[config.mk]
export PLATFORM = asap7
export DESIGN_NAME = prog_ctr_fetch
export DESIGN_NICKNAME = d
export VERILOG_FILES = /design/src/rtl/prog_ctr_fetch.sv
export SDC_FILE = /design/constraint.sdc
export NUM_CORES = 1
export LEC_CHECK = 0
export BUFFER_PORTS_ARGS = -buffer_cell BUFx2_ASAP7_75t_R
export CAP_MARGIN = 10
export CORE_MARGIN = 1
export CORE_UTILIZATION = 40
export CORNER = TC
export DETAILED_ROUTE_END_ITERATION = 8
export GPL_TIMING_DRIVEN = 1
export PLACE_DENSITY_LB_ADDON = 0.15
export SLEW_MARGIN = 0
export SYNTH_ARGS = -nofsm -noshare
export SYNTH_HDL_FRONTEND = slang
export SYNTH_SLANG_ARGS = --single-unit
export TNS_END_PERCENT = 5
[constraint.sdc]
# times in ps, capacitances in fF
create_clock -name clk -period 370 [get_ports clk]
set_clock_uncertainty 15 [all_clocks]
set_input_delay 74 -clock clk [delete_from_list [all_inputs] [get_ports clk]]
set_output_delay 74 -clock clk [all_outputs]
set_load 0.5 [all_outputs]
[src/rtl/prog_ctr_fetch.sv]
// rtl/prog_ctr_fetch.sv - program counter, instruction fetch and start/run/halt sequencer
// Optional RUN cycle counter is built only when FETCH_CYC_CNT_EN is defined.
module prog_ctr_fetch #(
    parameter int D  = 12,
    parameter int IW = 9,
    parameter int CW = 16
) (
    input  logic          clk,
    input  logic          rst_n,
    input  logic          start,
    input  logic [D-1:0]  start_addr,
    input  logic          stall,
    input  logic          halt_i,
    input  logic          branch_en,
    input  logic [8:0]    branch_tgt,
    input  logic [IW-1:0] instr_i,
    output logic [D-1:0]  imem_addr,
    output logic [D-1:0]  prog_ctr,
    output logic [IW-1:0] instr_o,
    output logic          valid_o,
    output logic          done,
    output logic [CW-1:0] cyc_cnt
);

    typedef enum logic [1:0] {
        S_IDLE = 2'd0,
        S_RUN  = 2'd1,
        S_HALT = 2'd2
    } state_t;

    state_t       state, state_nxt;
    logic [D-1:0] pc, pc_nxt;

    always_ff @(posedge clk) begin
        if (!rst_n) begin
            state <= S_IDLE;
            pc    <= '0;
        end else begin
            state <= state_nxt;
            pc    <= pc_nxt;
        end
    end

    // Branch targets are page-relative: only the low 9 bits come from the ALU.
    always_comb begin
        state_nxt = state;
        pc_nxt    = pc;
        case (state)
            S_IDLE, S_HALT: begin
                if (start) begin
                    state_nxt = S_RUN;
                    pc_nxt    = start_addr;
                end
            end
            S_RUN: begin
                if (!stall) begin
                    if (halt_i) begin
                        state_nxt = S_HALT;
                    end else if (branch_en) begin
                        pc_nxt = {pc[D-1:9], branch_tgt};
                    end else if (&pc) begin
                        state_nxt = S_HALT;
                    end else begin
                        pc_nxt = pc + D'(1);
                    end
                end
            end
            default: begin
                state_nxt = S_IDLE;
                pc_nxt    = '0;
            end
        endcase
    end

    assign imem_addr = pc;
    assign prog_ctr  = pc;
    assign valid_o   = (state == S_RUN);
    assign done      = (state == S_HALT);
    assign instr_o   = valid_o ? instr_i : '0;

`ifdef FETCH_CYC_CNT_EN
    logic          run_step;
    logic          start_acc;
    logic [CW-1:0] cnt;

    assign run_step  = (state == S_RUN) && !stall;
    assign start_acc = (state != S_RUN) && start;

    // Saturating count of unstalled RUN cycles, halting cycle included.
    always_ff @(posedge clk) begin
        if (!rst_n) begin
            cnt <= '0;
        end else if (start_acc) begin
            cnt <= '0;
        end else if (run_step && !(&cnt)) begin
            cnt <= cnt + CW'(1);
        end
    end

    assign cyc_cnt = cnt;
`else
    assign cyc_cnt = '0;
`endif

endmodule

==> results of run 1 <==
==> per-layer routing <==
metal	part of all wire, %	vias to the layer above
M1	-	708
M2	36	861
M3	42	133
M4	13	52
M5	8.8	0
M6	0	0
M7	0	-
==> registers in the layout, summed over array words and instances (netlist names) <==
name       cells
imem_addr     12
state          2
==> critical path, stage by stage, from the launching register on <==
cell,delay (ps)
DFFHQNx1,75
OR4x2,62
OR2x2,30
OA211x2,60
NAND2x1,26
OA211x2,29
==> layout make-up <==
| type | instances | area, um^2 |
|---|---|---|
| multi-input cells | 112 | 11.2 |
| inverters | 19 | 0.831 |
| repair buffers | 74 | 5.45 |
| tie cells | 16 | 0.700 |
| well taps | 50 | 1.46 |
| flip-flops and latches | 14 | 4.08 |
| clock buffers | 3 | 0.219 |
| fillers | 304 | 22.4 |
==> how the worst max path moves through the flow <==
stage,to,start,cells after the start
floorplan,imem_addr[0]$_SDFFE_PN0P_,imem_addr[2]$_SDFFE_PN0P_,7
global placement,imem_addr[0]$_SDFFE_PN0P_,branch_en,6
detailed placement,imem_addr[0]$_SDFFE_PN0P_,branch_en,6
CTS,imem_addr[0]$_SDFFE_PN0P_,imem_addr[2]$_SDFFE_PN0P_,5
global route,imem_addr[0]$_SDFFE_PN0P_,imem_addr[2]$_SDFFE_PN0P_,5
finish,imem_addr[0]$_SDFFE_PN0P_,imem_addr[2]$_SDFFE_PN0P_,5
==> layout by cell type (no fill, tap or decap) <==
master,instances
AO21x1,5
NAND2x1,8
AND3x1,16
AND5x1,1
AO32x1,13
NOR2x1,7
XNOR2x1,1
OR2x2,8
BUFx3,4
AOI21x1,8
AND2x2,6
OA21x2,16
BUFx2,73
TIELOx1,16
OA211x2,4
OR4x2,3
OR4x1,3
AOI22x1,1
OR3x1,7
INVx1,19
OAI21x1,2
AND4x1,3
DFFHQNx1,14
==> power breakdown <==
part / switching (mW) / total (mW) / internal [mW]
logic: 0.0232 / 0.0510 / 0.0278
clock network: 0.0146 / 0.0230 / 0.00844
registers: 0.00540 / 0.0553 / 0.0499
==> logic make-up after synthesis <==
| family | count (synthesis) | share of synthesized area (%) |
|---|---|---|
| AO/OA/AOI/OAI | 49 | 28.0 |
| flip-flops | 14 | 21.3 |
| XOR/XNOR | 1 | 0.913 |
| other | 1 | 0.228 |
| buffers and inverters | 57 | 20.2 |
| AND/OR/NAND/NOR | 62 | 29.4 |
==> metrics by stage <==
stage                     utilization (%)  power, mW  setup slack, ps
after floorplan                         -     0.0977             70.3
after global placement               51.2      0.108             57.8
after detailed placement             51.2      0.108             57.0
after CTS                            51.7      0.130             61.9
after global routing                 51.7      0.134             49.4
final                                51.7      0.129             58.7
==> metrics, run 1 <==
outcome=finished clean; Min-Delay Startpoint=start; Slew HR=66.5%; mapped cell area=19.2 um^2; clk slew on worst S/H paths=26 ps; WL M3=193 um; LEAKAGE=20.1 nW; flop-to-flop setup slack=59 ps; dpl cells=285; NumNets Final=276; ys flop type=DFFHQNx1; fmax=3210 MHz; post-route clock period utilization=84.1%; total power per unit cell area=5410 mW/mm^2; vias in the first global route=1744; final hold vios=0; max-slew violations=0; drc violations=0; min Tclk post-route=311 ps; M4 wire len=60 um; final WL=456 um; HP Class=in -> reg; TritonCTS clock tree=done; worst r2r path cells=5; Die ar.=79.6 um^2; worst skew pair latency=42 ps; Detailed Place HPWL=371 um; M3 GRT Util=12.6%; area post-placement=23.7 um^2; Area Overhead vs Synth=24.8%; Peak VDD IR=1140 uV; std cell rows=25; count leader, synth=BUFx2; largest cells by area after synthesis=DFFHQNx1 (21%), BUFx2 (14%), OA21x2 (8.5%); TritonRoute pass-1 iters=2; max-cap violations=0; area leader, netlist=DFFHQNx1; critical path type=reg -> reg; CTS sink cnt=14; Starting Density=41.4%; M2 Use GR=14.3%; post-synth cell types=24; DIE WIDTH=8.92 um; Setup TNS Final=0 ps; Yosys reg bits=14; die height=8.92 um; post-synthesis area per instance=0.104 um^2; initial DRC count=43; PostCTS Resize Cnt=0; total CTS buffers=3; grt ovf=0; ANT cells=0; hold_buf cts=0; maximum clock path buffer count=2; busiest grt layer=M2; DR vias=1754; Hold Path Sink=state[0]$_SDFFE_PN0P_; post-route cell area=23.9 um^2; ANT nets after route=0; first-pass GRT wire length=727 um; element type at the critical path start=flop; R2R Path End=imem_addr[0]$_SDFFE_PN0P_; post-synthesis cell count=184; # setup viols final=0; Seq/Total Area, Yosys=21.3%; M4 Usage GRT=4.67%; reg-to-reg critical path startpoint=imem_addr[2]$_SDFFE_PN0P_; Synth top area share=21.3%; largest net degree at the start of global routing=22; clock tree root buffer cell=BUFx2; Commonest cells post-synth=BUFx2 (36), INVx1 (19), AND3x1 (16), OA21x2 (16), DFFHQNx1 (14); CP Capture Type=flop; buffers added on ports=70; share of cells above drive strength 1=47.9%; post-DR wirelength/cell=1.58 um; worst-path maximum fanout=18; postcts setup bufs=0; H-tree Lvls=1; Post-synth ARST share=0%; drt via density=6.09; WP data required=388 ps; wl on M2=162 um; Fin Hold WS=50.1 ps; non-filler instance count after layout=288; CORE AREA=46.3 um^2; gp weighted congestion=0.489; arrival time worst endpoint=330 ps; Syn. warnings=1; RSZ-0062 raised after global routing=false; All-Layer GR Usage=7.13%; total I/O pin count=87; hold path depth=4; Slew @ Worst Pin=107 ps
Note: power is estimated with default switching activity, not from simulation.
==> run 2, diff against run 1 <==
ABC_AREA = 1   (was not set)
clock period = 310 ps   (was 370 ps; I/O delays follow)
==> metrics, run 2 <==
post-route clock period utilization=97.2%; final hold vios=0 (unchanged); drc violations=0 (unchanged); R2R Path End=imem_addr[7]$_SDFFE_PN0P_; Starting Density=41.5% (+0.15 points); Setup TNS Final=0 ps (unchanged); largest cells by area after synthesis=DFFHQNx1 (18%), OAI21x1 (14%), NOR2x2 (12%); die height=9.54 um (+6.9%); Yosys reg bits=14 (unchanged); Worst Setup SP=state[0]$_SDFFE_PN0P_; outcome=finished clean; DR vias=1764 (+0.57%); maximum clock path buffer count=2 (unchanged); ANT cells=0 (unchanged); CORE AREA=54.7 um^2 (+18%); PostCTS Resize Cnt=0 (unchanged); H-tree Lvls=1 (unchanged); CP Cell Sequence=INVx2 -> BUFx3 -> AND3x1 -> BUFx2; drt via density=5.56 (-8.6%); first-pass GRT wire length=768 um (+5.6%); std cell rows=27 (+8.0%); worst r2r path cells=9 (+4); max-slew violations=0 (unchanged); HP Class=in -> reg; final WL=466 um (+2.2%); total power per unit cell area=7290 mW/mm^2 (+35%); CP max-delay cell=DFFHQNx1; Detailed Place HPWL=408 um (+10%); Slew @ Worst Pin=95.4 ps (-11.7 ps); Post-synth ARST share=0% (unchanged); xor/xnor cell area share of the yosys netlist=3.53% (+2.6 points); post-DR wirelength/cell=1.47 um (-7.2%); critical path type=reg -> out; hold path depth=3 (-1); CTS sink cnt=14 (unchanged); ys flop type=DFFHQNx1; max-cap violations=0 (unchanged); setup ws final=8.68 ps (-50.0 ps); grt ovf=0 (unchanged); total CTS buffers=3 (unchanged); Synth top area share=18.0% (-3.3 points); All-Layer GR Usage=6.55% (-0.58 points); post-synth cell types=24 (unchanged); Peak VDD IR=1420 uV (+24%); fmax=3320 MHz; LEAKAGE=21.6 nW (+7.6%); arrival time worst endpoint=224 ps (-105 ps); initial DRC count=58 (+35%); hold_buf cts=0 (unchanged); Largest register FFs=12 (unchanged); Slew HR=70.2% (+3.7 points); Seq/Total Area, Yosys=18.0% (-3.3 points); flop-to-flop setup slack=25 ps (-33 ps); NumNets Final=301 (+9.1%); vias in the first global route=1828 (+4.8%); post-synthesis cell count=204 (+11%); reg-to-reg critical path startpoint=imem_addr[0]$_SDFFE_PN0P_; RSZ-0062 raised after global routing=false; CP endpoint=instr_o[7]; gp weighted congestion=0.508 (+4.0%); CP Capture Type=output pin; slowest stage delay, CP=73 ps (-2 ps); TritonRoute pass-1 iters=3 (+1); worst skew pair latency=42 ps (about the same); Commonest cells post-synth=BUFx2 (34), OAI21x1 (27), INVx1 (20); element type at the critical path start=flop; worst-path maximum fanout=10 (-8); min Tclk post-route=301 ps; Die ar.=91.0 um^2 (+14%); ANT nets after route=0 (unchanged); total I/O pin count=87 (unchanged); post-synthesis area per instance=0.111 um^2 (+7.0%); main combinational cell family by area after synthesis=simple AND/OR/NAND/NOR gates; DIE WIDTH=9.54 um (+6.9%); share of cells above drive strength 1=43.3% (-4.6 points); area leader, netlist=DFFHQNx1; Syn. warnings=1 (unchanged); clk slew on worst S/H paths=26 ps (about the same); mapped cell area=22.7 um^2 (+19%); most frequent cells in the layout=BUFx2 (73), OAI21x1 (27), INVx1 (20); Fill cells=333 (+9.5%); # setup viols final=0 (unchanged); TritonCTS clock tree=done; buffers added on ports=70 (unchanged); WP data required=233 ps (-155 ps); largest net degree at the start of global routing=15 (-32%); Area Overhead vs Synth=23.7%; postcts setup bufs=0 (unchanged); dpl ws=28.3 ps (-28.7 ps); clock tree root buffer cell=BUFx2; commonest non-fill, non-tap cell in the layout=BUFx2; Simple-Gate Fraction of Synth Area=34.8% (+5.5 points); count leader, synth=BUFx2; adder-cell area share of the yosys netlist=0% (unchanged); Compound-Gate Fraction of Synth Area=25.5% (-2.5 points)
-- run 2: cell count changes after synthesis, moves of 4 or more --
cell | before | now
OR3x1 | 7 | 0
OAI21x1 | 2 | 27
NOR2x2 | 0 | 19
AOI22x1 | 1 | 5
NOR2x1 | 7 | 18
XOR2x2 | 0 | 5
OR2x2 | 8 | 0
AO32x1 | 13 | 1
AND2x2 | 6 | 2
OA211x2 | 4 | 0
OA21x2 | 16 | 0
NAND2x1 | 8 | 14
-- run 2: logic make-up after synthesis --
kind of cell | Yosys count
AOI/OAI and AO/OA | 50
xor gates and xnor gates | 5
buffers and inverters | 60
DFF | 14
other | 1
and+or+nand+nor | 74
-- run 2: worst min path at each step --
stage,startpoint,end
global placement,imem_addr[11]$_SDFFE_PN0P_,imem_addr[11]$_SDFFE_PN0P_
CTS,start,state[0]$_SDFFE_PN0P_
finish,start,state[0]$_SDFFE_PN0P_
global route,start,state[0]$_SDFFE_PN0P_
floorplan,start,state[0]$_SDFFE_PN0P_
detailed placement,imem_addr[8]$_SDFFE_PN0P_,imem_addr[8]$_SDFFE_PN0P_
-- run 2: final cells by class --
| type | count | area, um^2 | area share (%) |
|---|---|---|---|
| Clock buffer | 3 | 0.219 | 0.778 |
| Inverter | 24 | 1.25 | 4.46 |
| Multi-Input combinational cell | 129 | 14.5 | 51.6 |
| Sequential cell | 14 | 4.08 | 14.5 |
| Tap cell | 54 | 1.57 | 5.60 |
| Tie cell | 16 | 0.700 | 2.49 |
| Timing Repair Buffer | 77 | 5.77 | 20.5 |
-- run 2: stage by stage --
step,area [um^2],utilization [%],total power [mW],hold slack [ps],cells
floorplan,23.4,-,0.160,54.5,219
CTS,28.1,51.4,0.208,26.0,317
finish,28.1,51.4,0.205,27.0,317
detailed placement,27.9,51.0,0.182,67.3,314
global route,28.1,51.4,0.215,25.2,317
global placement,27.9,51.0,0.181,67.8,314
-- run 2: power breakdown --
group          internal [mW]  leakage [nW]  switching [mW]  total, mW
Clock                 0.0101         0.205          0.0168     0.0269
Sequential            0.0628          3.18         0.00811     0.0709
Combinational         0.0473          18.3          0.0600      0.107
-- run 2: per-layer routing --
layer	vias to the layer above	routed length, um	track usage (%)
M7	-	0	0
M6	0	0	0
M5	0	47	3.69
M4	52	52	3.31
M3	123	207	12.6
M2	860	159	12.5
M1	729	-	-
-- run 2: worst max-delay path, delay by kind of cell, from the launching register on --
kind                   cells  cell delay (ps)
and+or+nand+nor            1               27
buffers and inverters      3               79
DFF                        1               73
==> run 3, diff against run 2 <==
CELL_PAD_IN_SITES_DETAIL_PLACEMENT = 1   (was not set)
CELL_PAD_IN_SITES_GLOBAL_PLACEMENT = 1   (was not set)
CORE_UTILIZATION = 35   (was 40)
==> metrics, run 3 (same netlist as run 2, synthesis figures left out) <==
post-route clock period utilization=94.2% (-3.0 points); gp weighted congestion=0.512 (+0.83%); dpl ws=17.3 ps (-11.0 ps); CP Cell Sequence=INVx2 -> BUFx3 -> AND3x1 -> BUFx2; total number of cells along the worst setup path=4 (unchanged); critical path type=reg -> out; Detailed Place HPWL=436 um (+6.9%); largest net degree at the start of global routing=15 (unchanged); setup ws final=18.0 ps (+9.36 ps); Slew @ Worst Pin=101 ps (+5.70 ps); drt via density=5.55 (-0.24%); Die ar.=101 um^2 (+11%); final WL=516 um (+11%); HP Class=in -> reg; Fin Hold WS=22.3 ps (-4.62 ps); # setup viols final=0 (unchanged); area post-placement=28.0 um^2 (+0.42%); R2R Path End=imem_addr[6]$_SDFFE_PN0P_; All-Layer GR Usage=6.36% (-0.18 points); DIE WIDTH=10.1 um (+5.5%); LEAKAGE=21.9 nW (+1.1%); TritonCTS clock tree=done; max-slew violations=0 (unchanged); element type at the critical path start=flop; drc violations=0 (unchanged); maximum clock path buffer count=2 (unchanged); TritonRoute pass-1 iters=2 (-1); flop-to-flop setup slack=20 ps (-5 ps); combinational share of power=50.7% (-1.6 points); Clk pwr share=16.6% (+3.5 points); min Tclk post-route=292 ps (-9.36 ps); clk slew on worst S/H paths=31 ps (+4 ps); Tot Pwr=0.216 mW (+5.1%); Largest register FFs=12 (unchanged); H-tree Lvls=1 (unchanged); Slew HR=68.4% (-1.8 points); reg-to-reg critical path startpoint=imem_addr[4]$_SDFFE_PN0P_; outcome=finished clean; Setup TNS Final=0 ps (unchanged); total I/O pin count=87 (unchanged); final hold vios=0 (unchanged); Worst Path Buf+Inv=3 (unchanged); dpl cells=318 (+1.3%); post-DR wirelength/cell=1.60 um (+8.7%); share of cells above drive strength 1=43.8% (+0.43 points); PostCTS Resize Cnt=0 (unchanged); CP delay by family, top=buffers and inverters; DR vias=1793 (+1.6%); CP Capture Type=output pin; buffers added on ports=70 (unchanged); Area Overhead vs Synth=25.1%; NumNets Final=302 (+0.33%); worst skew pair latency=45 ps (+2 ps); total CTS buffers=3 (unchanged); RSZ-0062 raised after global routing=false; CP max-delay cell=DFFHQNx1; worst r2r path cells=10 (+1); total power per unit cell area=7580 mW/mm^2 (+3.9%); Net Switching=0.0890 mW (+4.7%); Starting Density=36.3% (-5.2 points); non-filler instance count after layout=323 (+1.9%); CORE AREA=62.6 um^2 (+14%); most frequent cells in the layout=BUFx2 (73), OAI21x1 (27), INVx1 (20); CP endpoint=instr_o[3]; clock tree root buffer cell=BUFx2; die height=10.1 um (+5.5%); vias in the first global route=1878 (+2.7%); ANT cells=0 (unchanged); max-cap violations=0 (unchanged); WP data required=233 ps (about the same); Sequential Power Share=32.8% (-1.8 points); grt ovf=0 (unchanged); ANT nets after route=0 (unchanged); initial DRC count=19 (-67%); first-pass GRT wire length=829 um (+7.9%); switching power share of the total=41.3% (-0.15 points); post-route cell area=28.4 um^2 (+1.1%); CTS sink cnt=14 (unchanged); Peak VDD IR=1430 uV (+0.90%); internal power=0.127 mW (+5.4%); worst-path maximum fanout=9 (-1); slowest stage delay, CP=66 ps (-7 ps); Util after Layout=45.5% (-5.9 points); commonest non-fill, non-tap cell in the layout=BUFx2; std cell rows=29 (+7.4%); Worst Setup SP=state[0]$_SDFFE_PN0P_; fmax=3430 MHz (+3.2%); arrival time worst endpoint=215 ps (-9 ps)
==> run 3: changes by cell type in the layout (fill, tap and decap cells not counted) <==
cell	before	now
BUFx3	6	7
BUFx4f	0	1
==> run 3: power by group through the flow <==
| stage | clock network, mW | registers (mW) | logic (mW) |
|---|---|---|---|
| detailed placement | 0 | 0.0733 | 0.110 |
| global route | 0.0378 | 0.0712 | 0.116 |
| floorplan | 0 | 0.0727 | 0.0875 |
| global placement | 0 | 0.0731 | 0.110 |
| finish | 0.0358 | 0.0706 | 0.109 |
| CTS | 0.0367 | 0.0711 | 0.110 |
==> run 3: worst register-to-register path: cells and delay by family, from the launching register on <==
family	cells	stage delay, ps
compound gates	1	17
flops	1	76
buf+inv	3	58
simple gates	6	120
==> run 3: layout make-up <==
class / instances / area [um^2]
fill: 487 / 34.1
multi-input combinational: 129 / 14.5
timing repair buffer: 78 / 5.86
sequential: 14 / 4.08
tap: 58 / 1.69
inverter: 24 / 1.25
tie: 16 / 0.700
clock buffer: 4 / 0.335
==> run 3: worst min path at each step <==
stage / start / to / slack [ps] / cells after the start
finish: start / state[0]$_SDFFE_PN0P_ / 22 / 3
global route: start / state[0]$_SDFFE_PN0P_ / 21 / 3
CTS: start / state[0]$_SDFFE_PN0P_ / 22 / 3
detailed placement: state[1]$_SDFFE_PN0P_ / state[1]$_SDFFE_PN0P_ / 52 / 1
global placement: state[1]$_SDFFE_PN0P_ / state[1]$_SDFFE_PN0P_ / 52 / 1
floorplan: start / state[0]$_SDFFE_PN0P_ / 54 / 2
==> run 3: what timing repair did <==
action                                  in CTS  in global routing
endpoints found under the setup margin       0                  4
hold buffers                                 0                  0
setup buffers                                0                  1
==> run 3: layer usage <==
metal	routed length (um)	vias to the layer above	GRT usage [%]	part of all wire, %
M7	0	-	0	0
M6	0	0	0	0
M5	41	0	3.17	7.9
M4	48	59	2.68	9.3
M3	229	107	12.1	44
M2	196	895	13.3	38
M1	-	732	-	-
